## src/rtl/alu_ctrl_stage_if.sv

```systemverilog
// ID/EX handshake bundle: decode-side inputs, stall/flush controls
// and the registered EX control outputs.
// Ports: id_valid/id_instr/id_rs_val/id_rt_val, ex_stall/ex_flush in;
// ex_valid/unit/log_opsel/arith_sub/op_a/op_b/dest/wr_en/illegal out.
interface alu_ctrl_stage_if #(
   parameter int REG_WIDTH = 32
);
   logic                 id_valid;
   logic [31:0]          id_instr;
   logic [REG_WIDTH-1:0] id_rs_val;
   logic [REG_WIDTH-1:0] id_rt_val;
   logic                 ex_stall;
   logic                 ex_flush;
   logic                 ex_valid;
   logic                 ex_unit;
   logic [2:0]           ex_log_opsel;
   logic                 ex_arith_sub;
   logic [REG_WIDTH-1:0] ex_op_a;
   logic [REG_WIDTH-1:0] ex_op_b;
   logic [4:0]           ex_dest;
   logic                 ex_wr_en;
   logic                 ex_illegal;

   modport master (
      output id_valid, id_instr, id_rs_val, id_rt_val,
      output ex_stall, ex_flush,
      input  ex_valid, ex_unit, ex_log_opsel, ex_arith_sub,
      input  ex_op_a, ex_op_b, ex_dest, ex_wr_en, ex_illegal
   );

   modport slave (
      input  id_valid, id_instr, id_rs_val, id_rt_val,
      input  ex_stall, ex_flush,
      output ex_valid, ex_unit, ex_log_opsel, ex_arith_sub,
      output ex_op_a, ex_op_b, ex_dest, ex_wr_en, ex_illegal
   );
endinterface

```

## src/rtl/alu_ctrl_stage.sv

```systemverilog
// Registered ID/EX control stage: decodes MIPS ALU ops into unit/opsel/sub,
// picks operands and registers them. Ports: clk, rst_n, bus (slave).
module alu_ctrl_stage #(
   parameter int REG_WIDTH = 32
) (
   input logic            clk,
   input logic            rst_n,
   alu_ctrl_stage_if.slave bus
);

   typedef struct packed {
      logic                 valid;
      logic                 unit;
      logic [2:0]           opsel;
      logic                 sub;
      logic [REG_WIDTH-1:0] op_a;
      logic [REG_WIDTH-1:0] op_b;
      logic [4:0]           dest;
      logic                 wr_en;
      logic                 illegal;
   } ex_t;

   logic [5:0]  op;
   logic [5:0]  funct;
   logic [4:0]  rt;
   logic [4:0]  rd;
   logic [15:0] imm;

   assign op    = bus.id_instr[31:26];
   assign rt    = bus.id_instr[20:16];
   assign rd    = bus.id_instr[15:11];
   assign imm   = bus.id_instr[15:0];
   assign funct = bus.id_instr[5:0];

   // rs arrives already read as id_rs_val
   logic unused_rs;
   assign unused_rs = ^bus.id_instr[25:21];

   logic [REG_WIDTH-1:0] imm_sext;
   logic [REG_WIDTH-1:0] imm_zext;

   generate
      if (REG_WIDTH > 16) begin : g_ext
         assign imm_sext = {{(REG_WIDTH-16){imm[15]}}, imm};
         assign imm_zext = {{(REG_WIDTH-16){1'b0}}, imm};
      end else if (REG_WIDTH == 16) begin : g_same
         assign imm_sext = imm;
         assign imm_zext = imm;
      end else begin : g_trunc
         logic unused_imm_hi;
         assign unused_imm_hi = ^imm[15:REG_WIDTH];
         assign imm_sext = imm[REG_WIDTH-1:0];
         assign imm_zext = imm[REG_WIDTH-1:0];
      end
   endgenerate

   logic                 d_ok;
   logic                 d_unit;
   logic [2:0]           d_opsel;
   logic                 d_sub;
   logic [REG_WIDTH-1:0] d_b;
   logic [4:0]           d_dest;

   always_comb begin
      d_ok    = 1'b0;
      d_unit  = 1'b0;
      d_opsel = 3'b000;
      d_sub   = 1'b0;
      d_b     = '0;
      d_dest  = '0;
      unique case (op)
         6'h00: begin
            d_ok   = 1'b1;
            d_b    = bus.id_rt_val;
            d_dest = rd;
            unique case (funct)
               6'h20, 6'h21: d_unit = 1'b1;
               6'h22, 6'h23: begin
                  d_unit = 1'b1;
                  d_sub  = 1'b1;
               end
               6'h24: d_opsel = 3'b000;
               6'h25: d_opsel = 3'b001;
               6'h26: d_opsel = 3'b011;
               6'h27: d_opsel = 3'b010;
               6'h2A: d_opsel = 3'b100;
               default: d_ok = 1'b0;
            endcase
         end
         6'h08, 6'h09: begin
            d_ok   = 1'b1;
            d_unit = 1'b1;
            d_b    = imm_sext;
            d_dest = rt;
         end
         6'h0A: begin
            d_ok    = 1'b1;
            d_opsel = 3'b100;
            d_b     = imm_sext;
            d_dest  = rt;
         end
         6'h0C, 6'h0D, 6'h0E: begin
            d_ok    = 1'b1;
            d_opsel = (op == 6'h0C) ? 3'b000 :
                      (op == 6'h0D) ? 3'b001 : 3'b011;
            d_b     = imm_zext;
            d_dest  = rt;
         end
         default: d_ok = 1'b0;
      endcase
   end

   ex_t ex_d;
   ex_t ex_q;

   // Bubble when empty; unsupported op becomes a bubble tagged illegal
   always_comb begin
      ex_d = '0;
      if (bus.id_valid) begin
         if (d_ok) begin
            ex_d.valid = 1'b1;
            ex_d.unit  = d_unit;
            ex_d.opsel = d_opsel;
            ex_d.sub   = d_sub;
            ex_d.op_a  = bus.id_rs_val;
            ex_d.op_b  = d_b;
            ex_d.dest  = d_dest;
            ex_d.wr_en = (d_dest != 5'd0);
         end else begin
            ex_d.illegal = 1'b1;
         end
      end
   end

   always_ff @(posedge clk or negedge rst_n) begin
      if (!rst_n) begin
         ex_q <= '0;
      end else if (bus.ex_flush) begin
         ex_q <= '0;
      end else if (!bus.ex_stall) begin
         ex_q <= ex_d;
      end
   end

   assign bus.ex_valid     = ex_q.valid;
   assign bus.ex_unit      = ex_q.unit;
   assign bus.ex_log_opsel = ex_q.opsel;
   assign bus.ex_arith_sub = ex_q.sub;
   assign bus.ex_op_a      = ex_q.op_a;
   assign bus.ex_op_b      = ex_q.op_b;
   assign bus.ex_dest      = ex_q.dest;
   assign bus.ex_wr_en     = ex_q.wr_en;
   assign bus.ex_illegal   = ex_q.illegal;

endmodule
```

## src/flat_wrapper.sv

```systemverilog
// flat-port wrapper written by rule: the top's interface ports become plain ports
module alu_ctrl_stage_flat 
#(
   parameter int REG_WIDTH = 32
)
  (clk, rst_n, bus_id_valid, bus_id_instr, bus_id_rs_val, bus_id_rt_val, bus_ex_stall, bus_ex_flush, bus_ex_valid, bus_ex_unit, bus_ex_log_opsel, bus_ex_arith_sub, bus_ex_op_a, bus_ex_op_b, bus_ex_dest, bus_ex_wr_en, bus_ex_illegal);
  alu_ctrl_stage_if #(.REG_WIDTH(REG_WIDTH)) bus_i ();
  input logic clk;
  input logic rst_n;
  input wire logic [$bits(bus_i.id_valid)-1:0] bus_id_valid;
  input wire logic [$bits(bus_i.id_instr)-1:0] bus_id_instr;
  input wire logic [$bits(bus_i.id_rs_val)-1:0] bus_id_rs_val;
  input wire logic [$bits(bus_i.id_rt_val)-1:0] bus_id_rt_val;
  input wire logic [$bits(bus_i.ex_stall)-1:0] bus_ex_stall;
  input wire logic [$bits(bus_i.ex_flush)-1:0] bus_ex_flush;
  output wire logic [$bits(bus_i.ex_valid)-1:0] bus_ex_valid;
  output wire logic [$bits(bus_i.ex_unit)-1:0] bus_ex_unit;
  output wire logic [$bits(bus_i.ex_log_opsel)-1:0] bus_ex_log_opsel;
  output wire logic [$bits(bus_i.ex_arith_sub)-1:0] bus_ex_arith_sub;
  output wire logic [$bits(bus_i.ex_op_a)-1:0] bus_ex_op_a;
  output wire logic [$bits(bus_i.ex_op_b)-1:0] bus_ex_op_b;
  output wire logic [$bits(bus_i.ex_dest)-1:0] bus_ex_dest;
  output wire logic [$bits(bus_i.ex_wr_en)-1:0] bus_ex_wr_en;
  output wire logic [$bits(bus_i.ex_illegal)-1:0] bus_ex_illegal;
  assign bus_i.id_valid = bus_id_valid;
  assign bus_i.id_instr = bus_id_instr;
  assign bus_i.id_rs_val = bus_id_rs_val;
  assign bus_i.id_rt_val = bus_id_rt_val;
  assign bus_i.ex_stall = bus_ex_stall;
  assign bus_i.ex_flush = bus_ex_flush;
  assign bus_ex_valid = bus_i.ex_valid;
  assign bus_ex_unit = bus_i.ex_unit;
  assign bus_ex_log_opsel = bus_i.ex_log_opsel;
  assign bus_ex_arith_sub = bus_i.ex_arith_sub;
  assign bus_ex_op_a = bus_i.ex_op_a;
  assign bus_ex_op_b = bus_i.ex_op_b;
  assign bus_ex_dest = bus_i.ex_dest;
  assign bus_ex_wr_en = bus_i.ex_wr_en;
  assign bus_ex_illegal = bus_i.ex_illegal;
  alu_ctrl_stage #(.REG_WIDTH(REG_WIDTH)) u_core (.clk(clk), .rst_n(rst_n), .bus(bus_i));
endmodule
```

## config.mk

```make
export PLATFORM = asap7
export DESIGN_NAME = alu_ctrl_stage_flat
export DESIGN_NICKNAME = d
export VERILOG_FILES = /design/src/rtl/alu_ctrl_stage_if.sv /design/src/rtl/alu_ctrl_stage.sv /design/src/flat_wrapper.sv
export SDC_FILE = /design/constraint.sdc
export NUM_CORES = 1
export LEC_CHECK = 0
export ABC_AREA = 0
export BUFFER_PORTS_ARGS = -buffer_cell BUFx2_ASAP7_75t_R
export CORE_MARGIN = 2
export CORE_UTILIZATION = 49
export CORNER = BC
export DETAILED_ROUTE_END_ITERATION = 8
export GPL_TIMING_DRIVEN = 1
export PLACE_DENSITY = 0.89
export SLEW_MARGIN = 5
export SYNTH_ARGS = -nofsm -noshare
export SYNTH_HDL_FRONTEND = slang
export SYNTH_SLANG_ARGS = --single-unit
```

## constraint.sdc

```tcl
# times in ps, capacitances in fF
create_clock -name clk -period 200 [get_ports clk]
set_input_delay 10 -clock clk [delete_from_list [all_inputs] [get_ports clk]]
set_output_delay 10 -clock clk [all_outputs]
set_load 1 [all_outputs]
```

## asap7_excerpts/config.mk

```make
# Excerpt of asap7/config.mk
# A value set with ?= is a default, which the design's own settings replace.
export DONT_USE_CELLS          = *x1p*_ASAP7* *xp*_ASAP7*
export DONT_USE_CELLS          += SDF* ICG*
export IO_PLACER_H             ?= M4
export IO_PLACER_V             ?= M5
export PLACE_DENSITY ?= 0.60
export MIN_ROUTING_LAYER       ?= M2
export MIN_CLK_ROUTING_LAYER   ?= M4
export MAX_ROUTING_LAYER       ?= M7
```

## asap7_excerpts/tech.lef

```lef
# Excerpt of asap7/lef/asap7_tech_1x_201209.lef
LAYER M1
  TYPE ROUTING ;
  DIRECTION VERTICAL ;
  PITCH 0.036 ;
  WIDTH 0.018 ;
END M1
LAYER M2
  TYPE ROUTING ;
  DIRECTION HORIZONTAL ;
  WIDTH 0.018 ;
  PITCH 0.045 0.036 ;
END M2
LAYER M3
  TYPE ROUTING ;
  DIRECTION VERTICAL ;
  PITCH 0.036 ;
  WIDTH 0.018 ;
END M3
LAYER M4
  TYPE ROUTING ;
  DIRECTION HORIZONTAL ;
  PITCH 0.048 ;
  WIDTH 0.024 ;
END M4
LAYER M5
  TYPE ROUTING ;
  DIRECTION VERTICAL ;
  PITCH 0.048 ;
  WIDTH 0.024 ;
END M5
LAYER M6
  TYPE ROUTING ;
  DIRECTION HORIZONTAL ;
  PITCH 0.064 ;
  WIDTH 0.032 ;
END M6
LAYER M7
  TYPE ROUTING ;
  DIRECTION VERTICAL ;
  PITCH 0.064 ;
  WIDTH 0.032 ;
  TYPE ROUTING ;
  DIRECTION VERTICAL ;
END M7
# Excerpt of asap7/lef/asap7sc7p5t_28_R_1x_220121a.lef
SITE asap7sc7p5t
  CLASS CORE ;
  SIZE 0.054 BY 0.270 ;
END asap7sc7p5t
```

## asap7_excerpts/setRC.tcl

```tcl
# Excerpt of asap7/setRC.tcl
# kohm/um and fF/um, for estimates until the routed wires are extracted.
set_layer_rc -layer M2 -resistance 4.62311E-02 -capacitance 1.84542E-01
set_layer_rc -layer M3 -resistance 3.63251E-02 -capacitance 1.53955E-01
set_layer_rc -layer M4 -resistance 2.03083E-02 -capacitance 1.89434E-01
set_layer_rc -layer M5 -resistance 1.93005E-02 -capacitance 1.71593E-01
set_layer_rc -layer M6 -resistance 1.18619E-02 -capacitance 1.76146E-01
set_layer_rc -layer M7 -resistance 1.25311E-02 -capacitance 1.47030E-01
set_wire_rc -signal -resistance 3.23151E-02 -capacitance 1.73323E-01
set_wire_rc -clock -resistance 5.13971E-02 -capacitance 1.44549E-01
```

## asap7_excerpts/cells.lib

```liberty
/* Parts of the Liberty data used for synthesis and timing (excerpt, values as in the source).
   Cells: for some kinds of gate, the type with the most total area after synthesis of run 1. It
   also covers part of the worst setup path after synthesis of run 1. Delay tables are given for
   some arcs of that path, cut to the rows and columns near its slews and loads. Where several
   tables fit an arc's edges, the slowest sets its delay; tables that set no delay on this path are
   left out. Further tables are examples, with their first few index points only. Units and nominal
   conditions, the same in each file, are given once. Everything else is left out. */
/* asap7/lib/NLDM/asap7sc7p5t_AO_RVT_FF_nldm_211120.lib.gz */
library (asap7sc7p5t_AO_RVT_FF_nldm_211120) {
  delay_model : table_lookup;
  capacitive_load_unit (1,ff);
  leakage_power_unit : "1pW";
  time_unit : "1ps";
  voltage_unit : "1V";
  nom_temperature : 0;
  nom_voltage : 0.77;
  operating_conditions (PVT_0P77V_0C) {
    process : 1;
    temperature : 0;
    voltage : 0.77;
  }
  lu_table_template (delay_template_7x7_x1) {
    variable_1 : input_net_transition;
    variable_2 : total_output_net_capacitance;
  }
  cell (AO32x1_ASAP7_75t_R) {
    area : 0.11664;
    leakage_power () {
      value : 81.0493;
    }
    pin (Y) {
      direction : output;
      function : "(A1 * A2 * A3) + (B1 * B2)";
      max_capacitance : 46.08;
      timing () {
        related_pin : "B1";
        timing_sense : positive_unate;
        timing_type : combinational;
        when : "(A1 * A2 * !A3 * B2)";
        cell_rise (delay_template_7x7_x1) {
          index_1 ("5, 10, 20");
          index_2 ("0.72, 1.44");
          values ( \
            "16.8329, 19.613", \
            "18.3232, 21.0975", \
            "20.9916, 23.7609" \
          );
        }
      }
    }
    pin (A1) {
      direction : input;
      capacitance : 0.555933;
    }
    pin (A2) {
      direction : input;
      capacitance : 0.469737;
    }
    pin (A3) {
      direction : input;
      capacitance : 0.517448;
    }
    pin (B1) {
      direction : input;
      capacitance : 0.485909;
    }
    pin (B2) {
      direction : input;
      capacitance : 0.443089;
    }
  }
}
/* asap7/lib/NLDM/asap7sc7p5t_INVBUF_RVT_FF_nldm_220122.lib.gz */
library (asap7sc7p5t_INVBUF_RVT_FF_nldm_211120) {
  lu_table_template (delay_template_7x7_x1) {
    variable_1 : input_net_transition;
    variable_2 : total_output_net_capacitance;
  }
  cell (BUFx6f_ASAP7_75t_R) {
    area : 0.1458;
    pin (Y) {
      direction : output;
      function : "A";
      max_capacitance : 184.32;
      timing () {
        related_pin : "A";
        timing_sense : positive_unate;
        timing_type : combinational;
        cell_rise (delay_template_7x7_x1) {
          index_1 ("5, 10, 20");
          index_2 ("2.88, 5.76, 11.52");
          values ( \
            "11.1796, 12.8783, 15.8158", \
            "12.7552, 14.4453, 17.3573", \
            "15.2904, 17.0001, 19.9247" \
          );
        }
      }
    }
    pin (A) {
      direction : input;
      capacitance : 1.33316;
    }
  }
  cell (INVx1_ASAP7_75t_R) {
    area : 0.04374;
    leakage_power () {
      value : 32.6162;
    }
    pin (Y) {
      direction : output;
      function : "!A";
      max_capacitance : 46.08;
    }
    pin (A) {
      direction : input;
      capacitance : 0.683716;
    }
  }
}
/* asap7/lib/NLDM/asap7sc7p5t_OA_RVT_FF_nldm_211120.lib.gz */
library (asap7sc7p5t_OA_RVT_FF_nldm_211120) {
  lu_table_template (delay_template_7x7_x1) {
    variable_1 : input_net_transition;
    variable_2 : total_output_net_capacitance;
  }
  cell (OAI21x1_ASAP7_75t_R) {
    area : 0.11664;
    pin (Y) {
      direction : output;
      function : "(!A1 * !A2) + (!B)";
      max_capacitance : 46.08;
      timing () {
        related_pin : "A2";
        timing_sense : negative_unate;
        timing_type : combinational;
        cell_rise (delay_template_7x7_x1) {
          index_1 ("20, 40");
          index_2 ("0.72, 1.44");
          values ( \
            "10.6223, 12.7978", \
            "13.2696, 15.9262" \
          );
        }
      }
    }
    pin (A1) {
      direction : input;
      capacitance : 1.23921;
    }
    pin (A2) {
      direction : input;
      capacitance : 1.07892;
    }
    pin (B) {
      direction : input;
      capacitance : 1.37889;
    }
  }
}
/* asap7/lib/NLDM/asap7sc7p5t_SIMPLE_RVT_FF_nldm_211120.lib.gz */
library (asap7sc7p5t_SIMPLE_RVT_FF_nldm_250407) {
  lu_table_template (delay_template_7x7) {
    variable_1 : input_net_transition;
    variable_2 : total_output_net_capacitance;
  }
  cell (AND3x4_ASAP7_75t_R) {
    area : 0.20412;
    pin (Y) {
      direction : output;
      function : "(A * B * C)";
      max_capacitance : 184.32;
      timing () {
        related_pin : "C";
        timing_sense : positive_unate;
        timing_type : combinational;
        cell_rise (delay_template_7x7) {
          index_1 ("10, 20");
          index_2 ("2.88, 5.76, 11.52");
          values ( \
            "21.6579, 24.6117, 29.5085", \
            "23.0752, 26.0258, 30.9204" \
          );
        }
      }
    }
    pin (A) {
      direction : input;
      capacitance : 1.08526;
    }
    pin (B) {
      direction : input;
      capacitance : 1.04071;
    }
    pin (C) {
      direction : input;
      capacitance : 1.07619;
    }
  }
  cell (OR4x1_ASAP7_75t_R) {
    area : 0.10206;
    pin (Y) {
      direction : output;
      function : "(A) + (B) + (C) + (D)";
      max_capacitance : 46.08;
      timing () {
        related_pin : "D";
        timing_sense : positive_unate;
        timing_type : combinational;
        cell_fall (delay_template_7x7) {
          index_1 ("5, 10, 20");
          index_2 ("0.72, 1.44, 2.88, 5.76");
          values ( \
            "25.4774, 28.3551, 33.0621, 40.9857", \
            "26.2724, 29.148, 33.85, 41.7729", \
            "27.7786, 30.6621, 35.3639, 43.2724" \
          );
        }
      }
    }
    pin (A) {
      direction : input;
      capacitance : 0.65693;
    }
    pin (B) {
      direction : input;
      capacitance : 0.613645;
    }
    pin (C) {
      direction : input;
      capacitance : 0.612334;
    }
    pin (D) {
      direction : input;
      capacitance : 0.630443;
    }
  }
}
/* asap7/lib/NLDM/asap7sc7p5t_SEQ_RVT_FF_nldm_220123.lib */
library (asap7sc7p5t_SEQ_RVT_FF_nldm_220123) {
  power_lut_template (passive_power_template_7x1) {
    variable_1 : input_transition_time;
  }
  cell (DFFASRHQNx1_ASAP7_75t_R) {
    area : 0.37908;
    leakage_power () {
      value : 190.671;
    }
    pin (QN) {
      direction : output;
      function : "IQN";
      max_capacitance : 46.08;
    }
    pin (CLK) {
      direction : input;
      capacitance : 0.503152;
      internal_power () {
        when : "(!D * !RESETN * !SETN * !QN)";
        rise_power (passive_power_template_7x1) {
          index_1 ("5, 10");
          values ( \
            "0.3345, 0.32966" \
          );
        }
      }
    }
    pin (D) {
      direction : input;
      capacitance : 0.623429;
    }
    pin (RESETN) {
      direction : input;
      capacitance : 0.802909;
    }
    pin (SETN) {
      direction : input;
      capacitance : 1.16446;
    }
    ff (IQN,IQNN) {
      clear : "!SETN";
      clocked_on : "CLK";
      next_state : "!D";
      preset : "!RESETN";
    }
  }
}
```

## After elaboration in Yosys (flattened, before gate mapping)

Cells that the tools add are included.

| storage, ports and cells | value |
|---|---|
| flip-flop bits (word level) | 77 |
| bits of input ports | 101 |
| output and inout bits | 77 |
| word-level logic and storage cells | 51 |

| cells by class | value |
|---|---|
| equal/unequal tests | 16 |
| mux-type cells | 17 |
| reduce and logical (&&, ||, !) cells | 9 |

Operators by type and width:

| cell | count |
|---|---|
| 77-bit 2-to-1 mux | 3 |
| 32-bit one-hot mux with 3 select lines | 1 |
| 76-bit 2-to-1 mux | 1 |
| 6-bit == test (second input constant) | 9 |
| 6-bit by 4-bit == test with 1-bit output (second input constant) | 6 |
| 3-bit one-hot mux with 4 select lines | 1 |
| 5-bit one-hot mux with 2 select lines | 1 |
| 3-bit one-hot mux with 3 select lines | 1 |
| 9-bit OR reduction | 1 |
| 6-bit zero test | 1 |
| 3-bit OR reduction | 2 |
| 6-bit OR reduction | 1 |
| 1-bit 2-to-1 mux | 5 |
| 5-bit nonzero test | 1 |
| 1-bit one-hot mux with 2 select lines | 2 |
| 2-bit OR reduction | 2 |
| 4-bit OR reduction | 1 |
| 3-bit 2-to-1 mux | 1 |
| 2-bit 2-to-1 mux | 1 |
| 2-bit by 1-bit inequality test with 1-bit output (second input constant) | 1 |

## Depth between registers and ports, before layout

Gate-level depths: netlist of run 1.

| depth | value |
|---|---|
| depth after elaboration | 8 |
| mapped depth | 7 |
| gate-level depth less buffers | 5 |

## Least setup slack after synthesis of run 1

Ideal clock, no wire load.

| timing path | value |
|---|---|
| path type | input to register |
| start point | input bus_id_instr[27] |
| end point | register u_core.ex_q, in the netlist u_core.bus.ex_dest[3] |
| library setup time | 14.9 ps |
| arrival | 159.2 ps |
| data required time | 185.1 ps |
| path slack | 25.9 ps |
| cell stages on the path | 7 |
| path buffers | 2 |
| path through | OR4x1 OR4x1 OAI21x1 AND3x4 BUFx6f BUFx4f AO32x1 |

| between the ends | value |
|---|---|
| longest elaborated chain between the ends | 7 |
| elaborated cells on any way between the ends | 14 |
| those cells by class | eq/ne: 6; mux: 6; reduce/logical: 2 |

RTL lines:

| element | line | source |
|---|---|---|
| start, declared | flat_wrapper.sv:11 | `input wire logic [$bits(bus_i.id_instr)-1:0] bus_id_instr;` |
| 6-bit by 4-bit == test with 1-bit output | alu_ctrl_stage.sv:71 | `unique case (op)` |
| 6-bit OR reduction (no source line) | n/a |  |
| 5-bit one-hot mux with 2 select lines / 1-bit one-hot mux with 2 select lines (equally long branches) | alu_ctrl_stage.sv:71 |  |
| 76-bit 2-to-1 mux (*) | alu_ctrl_stage.sv:120 | `if (d_ok) begin` |
| 77-bit 2-to-1 mux (*) | alu_ctrl_stage.sv:119 | `if (bus.id_valid) begin` |
| 77-bit 2-to-1 mux (*) | alu_ctrl_stage.sv:140 | `end else if (!bus.ex_stall) begin` |
| 77-bit 2-to-1 mux (*) | alu_ctrl_stage.sv:138 | `end else if (bus.ex_flush) begin` |
| end signal, assigned | alu_ctrl_stage.sv:137 | `ex_q <= '0;` |
| end signal, assigned | alu_ctrl_stage.sv:139 | `ex_q <= '0;` |
| end signal, assigned | alu_ctrl_stage.sv:141 | `ex_q <= ex_d;` |
| end, declared | alu_ctrl_stage.sv:114 | `ex_t ex_q;` |

Mark *: on every way between the ends. The rest lies on a longest branch, timed or not. The select of a mux whose other input is x is not followed.
A chain may end at the register's enable or synchronous reset.

## Final worst setup path of run 1

| timing path | value |
|---|---|
| start point | input bus_id_instr[28] |
| end point | register u_core.ex_q, in the netlist u_core.bus.ex_op_b[11] |

| between the ends | value |
|---|---|
| longest elaborated chain between the ends | 7 |
| elaborated cells on any way between the ends | 16 |
| those cells by class | eq/ne: 6; mux: 6; reduce/logical: 4 |

RTL lines:

| element | line |
|---|---|
| 6-bit by 4-bit == test with 1-bit output | alu_ctrl_stage.sv:71 |
| 6-bit OR reduction (no source line) / 3-bit OR reduction (equally long branches) | n/a |
| 1-bit one-hot mux with 2 select lines / 32-bit one-hot mux with 3 select lines (equally long branches) | alu_ctrl_stage.sv:71 |
| 76-bit 2-to-1 mux (*) | alu_ctrl_stage.sv:120 |
| 77-bit 2-to-1 mux (*) | alu_ctrl_stage.sv:119 |
| 77-bit 2-to-1 mux (*) | alu_ctrl_stage.sv:140 |
| 77-bit 2-to-1 mux (*) | alu_ctrl_stage.sv:138 |

Marked as above.

## The excerpt's cells in the synthesized netlist of run 1

Cells by type:

| cell type | count | area of all instances (um^2) |
|---|---|---|
| DFFASRHQNx1 | 77 | 29.189 |
| AO32x1 | 75 | 8.748 |
| INVx1 | 85 | 3.718 |
| OR4x1 | 4 | 0.408 |
| AND3x4 | 1 | 0.204 |
| BUFx6f | 1 | 0.146 |
| OAI21x1 | 1 | 0.117 |
| types not in the excerpt (18) | 99 | 9.871 |
| total | 343 | 52.401 |

## Worst setup path after synthesis of run 1, arc by arc

Ideal clock, no wire load.

| launch | value |
|---|---|
| path type | input to register |
| arrival at the input port | 10.0 ps |

Arcs:

| cell type | timing arc | edges | input slew (ps) | output load (fF) | cell delay (ps) |
|---|---|---|---|---|---|
| OR4x1 | D -> Y | fall -> fall | 0.0 | 2.36 | 30.6 |
| OR4x1 | D -> Y | fall -> fall | 18.2 | 2.92 | 35.2 |
| OAI21x1 | A2 -> Y | fall -> rise | 20.9 | 1.08 | 11.8 |
| AND3x4 | C -> Y | rise -> rise | 14.4 | 3.06 | 22.5 |
| BUFx6f | A -> Y | rise -> rise | 10.7 | 7.27 | 15.4 |
| BUFx4f | A -> Y | rise -> rise | 10.7 | 4.85 | 15.6 |
| AO32x1 | B1 -> Y | rise -> rise | 10.5 | 0.62 | 18.1 |

| at the end point | value |
|---|---|
| arrival | 159.2 ps |
| data required time | 185.1 ps |
| path slack | 25.9 ps |

==> results of run 1 <==
layout by cell type, fill, tap and decap left out:
cell and instances:
BUFx12 3, AND5x1 1, AO22x1 23, AND4x1 2, OA31x2 1, OR5x1 3
NAND2x1 3, BUFx6f 6, OR4x1 4, OAI21x1 1, AND3x4 1, BUFx3 11
XOR2x2 2, AO32x1 75, AND3x1 2, DFFASRHQNx1 77, AND2x2 2, AO21x1 19
BUFx2 405, OR2x2 1, INVx5 1, NAND3x1 1, OR3x1 3, OA21x2 1
TIEHIx1 77, NOR2x1 4, BUFx8 1, INVx1 85
path summary, 6_finish.rpt:
| check | start | endpoint | slack (ps) | cells past startpoint |
|---|---|---|---|---|
| worst max-delay path | bus_id_instr[28] | u_core.bus.ex_op_b[11]$_DFFE_PN0P_ | 28 | 10 |
| worst min-delay path | bus_id_instr[2] | u_core.bus.ex_unit$_DFFE_PN0P_ | 1 | 4 |
| worst max register to register | u_core.bus.ex_op_b[11]$_DFFE_PN0P_ | u_core.bus.ex_op_b[11]$_DFFE_PN0P_ | 99 | 3 |
| worst min register to register | u_core.bus.ex_op_b[23]$_DFFE_PN0P_ | u_core.bus.ex_op_b[23]$_DFFE_PN0P_ | 50 | 2 |
| max in group asynchronous | rst_n | u_core.bus.ex_op_a[28]$_DFFE_PN0P_ | 155 | 5 |
| min in group asynchronous | rst_n | u_core.bus.ex_arith_sub$_DFFE_PN0P_ | 12 | 5 |
layout make-up:
type | instances | share of cell area, %
Sequential cell | 77 | 33.3
Inverter | 85 | 4.24
Multi-Input combinational cell | 149 | 19.3
Tie cell | 77 | 3.84
Tap cell | 74 | 2.46
Clock buffer | 14 | 1.83
Timing Repair Buffer | 412 | 34.9
Clock inverter | 1 | 0.116
what timing repair did:
item,4_1_cts,5_1_grt
hold endpoints to repair,98,33
hold buffers,137,86
setup endpoints to repair,0,0
flip-flops by register name, summed over array words and instances, names as in the netlist:
signal	cells
u_core.bus.ex_op_a	32
u_core.bus.ex_valid	1
u_core.bus.ex_log_opsel	3
u_core.bus.ex_arith_sub	1
u_core.bus.ex_op_b	32
u_core.bus.ex_wr_en	1
u_core.bus.ex_dest	5
u_core.bus.ex_unit	1
u_core.bus.ex_illegal	1
power groups by stage:
stage,logic (W),registers [W],clock network [W]
3_5_place_dp,0.000124,0.000327,0
6_report,0.000203,0.000316,0.000394
4_1_cts,0.000166,0.000316,0.000391
2_1_floorplan,0.0000581,0.000327,0
3_3_place_gp,0.000122,0.000327,0
5_1_grt,0.000210,0.000316,0.000410
metrics by stage:
| stage | utilization, % | hold WS [ps] | power [W] | area (sq um) |
|---|---|---|---|---|
| finish | 85.6 | 1.05 | 0.000912 | 87.7 |
| global route | 85.6 | -0.981 | 0.000936 | 87.7 |
| CTS | 79.5 | -16.5 | 0.000872 | 81.4 |
| detailed placement | 68.1 | 23.2 | 0.000450 | 69.8 |
| global placement | 68.1 | 22.9 | 0.000449 | 69.8 |
| floorplan | - | -6.90 | 0.000385 | 55.7 |
logic make-up (layout without fill, tap and decap cells):
kind of cell,Yosys count,after routing,share of synthesized area [%]
AO/OA/AOI/OAI,120,120,26.5
XOR/XNOR,2,2,0.612
buffers and inverters,116,512,11.9
flip-flops,77,77,55.7
other,1,77,0.0835
AND/OR/NAND/NOR,27,27,5.26
worst max-delay path, cell delays in order:
cell and delay (ps):
BUFx2 11, BUFx2 16, OR4x1 27, BUFx3 16, NOR2x1 32, BUFx3 27
AO22x1 17, BUFx2 13, AO32x1 17, BUFx2 15
per-layer routing:
metal	vias up	global-route usage (%)	routed length (um)
M1	2098	-	-
M2	3012	17.8	504
M3	681	21.2	1020
M4	160	4.86	292
M5	0	6.59	183
M6	0	0	0
M7	-	0	0
==> results.yml, run 1 <==
power_and_ir_drop:
  p_sw_share_pct: 32.4
  seq_power_share_pct: 34.6
  p_int_w: 0.000617
  p_per_area_nw_per_um2: 10400
  peakVddDrop_v: 0.00616
  clkPwrFrac_pct: 43.1
  p_leak_nw: 45.3
  switchingPower_w: 0.000295
  p_comb_share_pct: 22.2
clock_tree:
  clkLatencyLatePin_ps: 48
  numCtsBuffers: 9
  htree_levels: 3
  post_cts_resized: 0
  cts.clk_slew.worst_paths_ps: 29
  clk_path_buf_depth: 2
  clock-sinks: 77
  clockRootBuffer: "BUFx2"
  cts_post_setup_buffers_inserted: 0
  cts_tree: "built"
floorplanning:
  die_area_sq_um: 206
  start_util_pct: 51.1
  rows: 37
  die_w_um: 14.3
  fp.coreArea_sq_um: 102
  dieHeight_um: 14.3
  pin_count: 178
logic_synthesis:
  synthTopCellsByCount: "85 x INVx1, 77 x DFFASRHQNx1, 75 x AO32x1"
  synth_area_leader_cell: "DFFASRHQNx1"
  ys_seq_area_share_pct: 55.7
  yosys_warnings: 1
  netlist_area_sq_um: 52.4
  ys_top_cells_by_area: "DFFASRHQNx1 56%, AO32x1 17%, INVx1 7.1%, AO22x1 5.8%, BUFx2 3.6%"
  ys.flop_type: "DFFASRHQNx1"
  avgSynthCellArea_sq_um: 0.153
  yosysTopAreaCellShare_pct: 55.7
  synthArstFlopShare_pct: 100
  ys_types: 25
  synth-seq-cells: 77
  synth.most_common_cell: "INVx1"
  synth_cells: 343
routing:
  vias: 5951
  via_per_inst: 6.69
  drc: 0
  ant_nets: 0
  drtIter0Drc: 135
  wirelength_um: 2000
  firstDrtPassIters: 4
  routedWlPerCell_um: 2.24
placed_design:
  place.gp.congestion: 0.578
  post-place-cells: 651
  io_buffers: 172
  place_ws_ps: 9.33
  dpl.hpwl_um: 1190
worst_setup_path:
  crit_path_max_fanout: 15
  cp.required_ps: 234
  critical_path_class: "in2reg"
  start_kind: "primary input"
  end_kind: "register"
  crit_arrival_ps: 206
sta:
  finalHoldViolCount: 0
  worstMarginPinSlew_ps: 141
  setup_tns_ps: 0
  setup_slack_ps: 27.5
  setup_viol_count_final: 0
  timing.final.max_slew_violations: 0
  max-slew-margin-rel_pct: 56.0
  skew_ps: 0
  fin_crit_sh_pct: 86.2
  finalCriticalPeriod_ps: 172
  fmax_mhz: 5800
  grt_setup_unrepaired: "no"
grt:
  overflow: 0
  first_global_vias: 5137
  grt_max_degree: 76
  grt_use_total_pct: 10.3
  grt_pass1_wl_um: 2720
cells_and_area:
  fin_cells: 889
  area_delta_synth_final_pct: 67.4
  nets: 912
  drive_gt1_share_pct: 53.4
  regArea_sq_um: 29.2
  multi_input_area_sq_um: 16.9
  n_fill_cell: 359
  antenna_cells: 0
min_path:
  hp-class: "in2reg"
run_status:
  status: "complete, no violations"
job:
  max_cap_violations: 0
Power figures use the tool's default switching activity.
==> run 2: changes to the inputs <==
MAX_ROUTING_LAYER = M5   (was not set)
==> run 2 against run 1 <==
Count of clock-buffer cells in the layout grew 1; non-clock buffer count unchanged; clock skew did not move; critical path type unchanged.
==> results.yml, run 2 (synthesis results as in run 1) <==
run_status:
  status: "complete, no violations"
cells_and_area:
  fin_cells: 890
  final_cell_mix: "405 x BUFx2, 85 x INVx1, 77 x DFFASRHQNx1, 77 x TIEHIx1, 75 x AO32x1"
  area_delta_synth_final_pct: 67.7
  layout_commonest_cell: "BUFx2"
  nets: 912
  drive_gt1_share_pct: 53.4
  antenna_cells: 0
grt:
  grt_max_degree: 76
  grt_use_total_pct: 13.4
  first_global_vias: 5100
  grt_pass1_wl_um: 2700
  overflow: 0
clock_tree:
  post_cts_resized: 0
  clk_path_buf_depth: 2
  clkLatencyLatePin_ps: 50
  cts_tree: "built"
  numCtsBuffers: 9
  clockRootBuffer: "BUFx2"
  htree_levels: 3
  clock-sinks: 77
  cts.clk_slew.worst_paths_ps: 27
routing:
  drc: 0
  firstDrtPassIters: 4
  routedWlPerCell_um: 2.30
  ant_nets: 0
  wirelength_um: 2050
  drtIter0Drc: 165
  via_per_inst: 6.65
  vias: 5917
floorplanning:
  start_util_pct: 51.1
  fp.coreArea_sq_um: 102
  die_w_um: 14.3
  pin_count: 178
  dieHeight_um: 14.3
  die_area_sq_um: 206
  rows: 37
placed_design:
  post-place-cells: 651
  io_buffers: 172
  place.gp.congestion: 0.638
  dpl.hpwl_um: 1190
power_and_ir_drop:
  p_per_area_nw_per_um2: 10700
  peakVddDrop_v: 0.00595
  p_leak_nw: 45.4
worst_setup_path:
  r2r-start: "u_core.bus.ex_op_a[30]$_DFFE_PN0P_"
  rrSetupSlack_ps: 100
  start_kind: "primary input"
  crit_path_max_fanout: 17
  timing.rr.end: "u_core.bus.ex_op_a[30]$_DFFE_PN0P_"
  crit_arrival_ps: 213
  critical_path_class: "in2reg"
  end_kind: "register"
  cp.required_ps: 233
  r2r_cells: 3
min_path:
  hold_start: "bus_id_instr[11]"
  hp-class: "in2reg"
  hold_end: "u_core.bus.ex_op_b[11]$_DFFE_PN0P_"
  hold_depth: 4
sta:
  setup_tns_ps: 0
  finalCriticalPeriod_ps: 180
  skew_ps: 0
  worstMarginPinSlew_ps: 93.0
  setup_viol_count_final: 0
  max-slew-margin-rel_pct: 70.9
  fmax_mhz: 5570
  timing.final.max_slew_violations: 0
  finalHoldViolCount: 0
  grt_setup_unrepaired: "no"
  fin_crit_sh_pct: 89.8
job:
  max_cap_violations: 0
[run 2: through the flow]
stage                     hold slack [ps]  worst slack [ps]  util [%]  cell area [sq um]  power [W]
after detailed placement             23.7              8.60      68.1               69.8   0.000451
after CTS                           -17.4              44.9      79.5               81.5   0.000896
final                                1.45              20.4      85.7               87.9   0.000938
after floorplan                     -6.90              25.9         -               55.7   0.000385
after global placement               22.9              11.3      68.1               69.8   0.000449
after global routing               -0.706              25.4      85.7               87.9   0.000961
[run 2: per-layer routing]
layer,GRT usage [%],routed length (um),vias up
M7,-,0,-
M6,-,0,0
M5,7.05,188,0
M4,4.37,287,133
M3,21.4,1040,668
M2,17.6,529,3017
M1,-,-,2099
[run 2: what timing repair did]
item,4_1_cts,5_1_grt
setup endpoints to repair,0,0
setup buffers,0,0
hold buffers,136,87
endpoints found under the hold margin,98,34
[run 2: worst max-delay path, cell delays in order]
cell	delay, ps
BUFx2	11
BUFx2	17
OR4x1	29
BUFx3	17
NOR2x1	35
BUFx6f	28
AO22x1	18
BUFx2	14
AO32x1	17
BUFx2	13
[run 2: area by class of cell]
type / count / area (sq um)
repair buffers: 412 / 30.6
clock buffers: 15 / 1.78
fillers: 371 / 14.6
multi-input cells: 149 / 16.9
clock inverters: 1 / 0.0875
tie cells: 77 / 3.37
inverters: 85 / 3.72
well taps: 74 / 2.16
flip-flops and latches: 77 / 29.2
[run 2: power breakdown]
| part | leakage [nW] | total (W) | internal, W | switching (W) |
|---|---|---|---|---|
| sequential | 7.66 | 0.000316 | 0.000315 | 0.000000870 |
| clock | 1.49 | 0.000417 | 0.000215 | 0.000202 |
| combinational | 36.3 | 0.000204 | 0.000108 | 0.0000959 |
| total | 45.4 | 0.000938 | 0.000639 | 0.000299 |
[run 2: worst max path at each step]
| stage | start | endpoint |
|---|---|---|
| floorplan | bus_id_instr[27] | u_core.bus.ex_dest[3]$_DFFE_PN0P_ |
| global route | bus_id_instr[28] | u_core.bus.ex_op_b[14]$_DFFE_PN0P_ |
| CTS | bus_id_instr[27] | u_core.bus.ex_op_b[5]$_DFFE_PN0P_ |
| detailed placement | bus_id_instr[27] | u_core.bus.ex_op_b[3]$_DFFE_PN0P_ |
| global placement | bus_id_instr[26] | u_core.bus.ex_op_b[4]$_DFFE_PN0P_ |
| finish | bus_id_instr[28] | u_core.bus.ex_dest[1]$_DFFE_PN0P_ |
==> run 3: changes to the inputs <==
BUFFER_PORTS_ARGS = not set   (was -buffer_cell BUFx2_ASAP7_75t_R)
CORE_UTILIZATION = 63   (was 49)
DONT_BUFFER_PORTS = 1   (was not set)
PLACE_DENSITY = 0.88   (was 0.89)
SETUP_SLACK_MARGIN = 40.0   (was not set)
==> run 3 against run 2 <==
The flow now finishes with violations (negative hold slack); critical path type unchanged; final cell count is 22% lower; non-clock buffer count decreased by 185; critical endpoint is now u_core.bus.ex_op_a[23]$_DFFE_PN0P_; total power shrank 18%; worst hold slack got worse by 19 ps; highest routed layer unchanged; clock power shrank 20%; setup slack gained 16 ps; die area shrank 16%; register-to-register slack got worse by 28 ps; sequential power barely moved.
==> results.yml, run 3 (synthesis results as in run 1) <==
sta:
  setup_viol_count_final: 0
  fin_crit_sh_pct: 81.7
  finalCriticalPeriod_ps: 163
  setup_tns_ps: 0
  whs_ps: -17.1
  worstMarginPinSlew_ps: 269
  max-slew-margin-rel_pct: 15.9
  skew_ps: 0
  grt_setup_unrepaired: "no"
  timing.final.max_slew_violations: 0
  fmax_mhz: 6120
  finalHoldViolCount: 63
floorplanning:
  start_util_pct: 65.2
  pin_count: 178
  dieHeight_um: 13.1
  die_area_sq_um: 172
  rows: 33
  fp.coreArea_sq_um: 80.4
  die_w_um: 13.1
routing:
  ant_nets: 0
  firstDrtPassIters: 4
  routedWlPerCell_um: 2.68
  wl_m2_um: 411
  via_per_inst: 7.44
  wl_m3_um: 938
  drtIter0Drc: 311
  vias: 5188
  wirelength_um: 1870
  drc: 0
  wl_m4_um: 336
cells_and_area:
  nets: 727
  layout_commonest_cell: "BUFx2"
  antenna_cells: 0
  fin_cells: 697
  area_delta_synth_final_pct: 39.9
  drive_gt1_share_pct: 39.8
  final_cell_mix: "231 x BUFx2, 85 x INVx1, 77 x DFFASRHQNx1, 77 x TIEHIx1, 75 x AO32x1"
worst_setup_path:
  critical_path_class: "in2reg"
  cp.required_ps: 233
  end_kind: "register"
  crit_arrival_ps: 196
  crit_path_max_fanout: 31
  start_kind: "primary input"
power_and_ir_drop:
  p_per_area_nw_per_um2: 10500
  p_leak_nw: 35.4
  switchingPower_w: 0.000285
  peakVddDrop_v: 0.00373
  clkPwrFrac_pct: 43.5
  p_int_w: 0.000487
  p_sw_share_pct: 36.9
  p_comb_share_pct: 15.6
  seq_power_share_pct: 41.0
placed_design:
  io_buffers: 0
  dpl.hpwl_um: 1030
  place.gp.congestion: 0.634
  post-place-cells: 459
clock_tree:
  htree_levels: 3
  cts.clk_slew.worst_paths_ps: 32
  clkLatencyLatePin_ps: 47
  clockRootBuffer: "BUFx2"
  numCtsBuffers: 9
  cts_tree: "built"
  clock-sinks: 77
  post_cts_resized: 0
  clk_path_buf_depth: 2
run_status:
  violations: "negative hold slack"
  status: "complete, but fails checks"
grt:
  overflow: 0
  grt_use_total_pct: 13.0
  grt_max_degree: 78
  grt_pass1_wl_um: 2210
  first_global_vias: 4076
min_path:
  hp-class: "in2reg"
job:
  max_cap_violations: 0
-- run 3: cell count changes in the layout (fill, tap and decap cells not counted), sizes merged --
cell and change:
BUF -189, INV +4
-- run 3: path summary, 6_finish.rpt --
check                                                  startpoint                                 end  slack [ps]  depth (start not counted)
worst max-delay path                             bus_id_instr[28]  u_core.bus.ex_op_a[23]$_DFFE_PN0P_          37                          7
worst min-delay path                            bus_id_rs_val[20]  u_core.bus.ex_op_a[20]$_DFFE_PN0P_         -17                          3
worst max register to register  u_core.bus.ex_op_b[3]$_DFFE_PN0P_   u_core.bus.ex_op_b[3]$_DFFE_PN0P_          72                          5
worst min register to register  u_core.bus.ex_illegal$_DFFE_PN0P_   u_core.bus.ex_illegal$_DFFE_PN0P_          65                          3
max in group asynchronous                                   rst_n   u_core.bus.ex_op_b[0]$_DFFE_PN0P_         135                          1
min in group asynchronous                                   rst_n  u_core.bus.ex_op_a[25]$_DFFE_PN0P_        -0.8                          1
-- run 3: worst max-delay path: stages --
cell	delay [ps]
OR4x1	32
OR4x1	37
OAI21x1	15
AND3x4	30
BUFx6f	20
AO32x1	25
BUFx2	15
-- run 3: through the flow --
step	total power [W]	cell area [sq um]	setup slack [ps]	hold slack, ps	util [%]
finish	0.000772	73.3	36.6	-17.1	91.3
CTS	0.000724	64.6	49.9	-28.1	80.4
global placement	0.000377	55.8	16.9	-1.76	69.4
floorplan	0.000385	55.8	28.1	-6.90	-
detailed placement	0.000378	55.8	13.8	-1.02	69.4
global route	0.000789	73.3	40.1	-19.9	91.3
-- run 3: cell type report --
| class | instances | area (sq um) |
|---|---|---|
| tie | 77 | 3.37 |
| tap | 66 | 1.92 |
| timing repair buffer | 227 | 16.8 |
| clock inverter | 5 | 0.408 |
| inverter | 85 | 3.72 |
| sequential | 77 | 29.2 |
| multi-input combinational | 149 | 16.9 |
| fill | 255 | 7.03 |
| clock buffer | 11 | 0.962 |
-- run 3: power by group through the flow --
stage / sequential [W] / combinational, W / clock [W]
finish: 0.000316 / 0.000120 / 0.000335
global route: 0.000316 / 0.000125 / 0.000348
CTS: 0.000316 / 0.0000824 / 0.000326
detailed placement: 0.000327 / 0.0000507 / 0
global placement: 0.000327 / 0.0000498 / 0
floorplan: 0.000327 / 0.0000583 / 0
-- run 3: metal layers --
layer / part of all wire, % / global-route usage, % / vias to the layer above
M1: - / - / 1729
M2: 22 / 16.6 / 2605
M3: 50 / 19.9 / 717
M4: 18 / 6.79 / 137
M5: 9.6 / 6.33 / 0
M6: 0 / - / 0
M7: 0 / - / -
-- run 3: timing repair --
item / CTS / global route
hold buffers: 103 / 118
hold endpoints to repair: 154 / 77
setup buffers: 0 / 1
endpoints found under the setup margin: 0 / 1
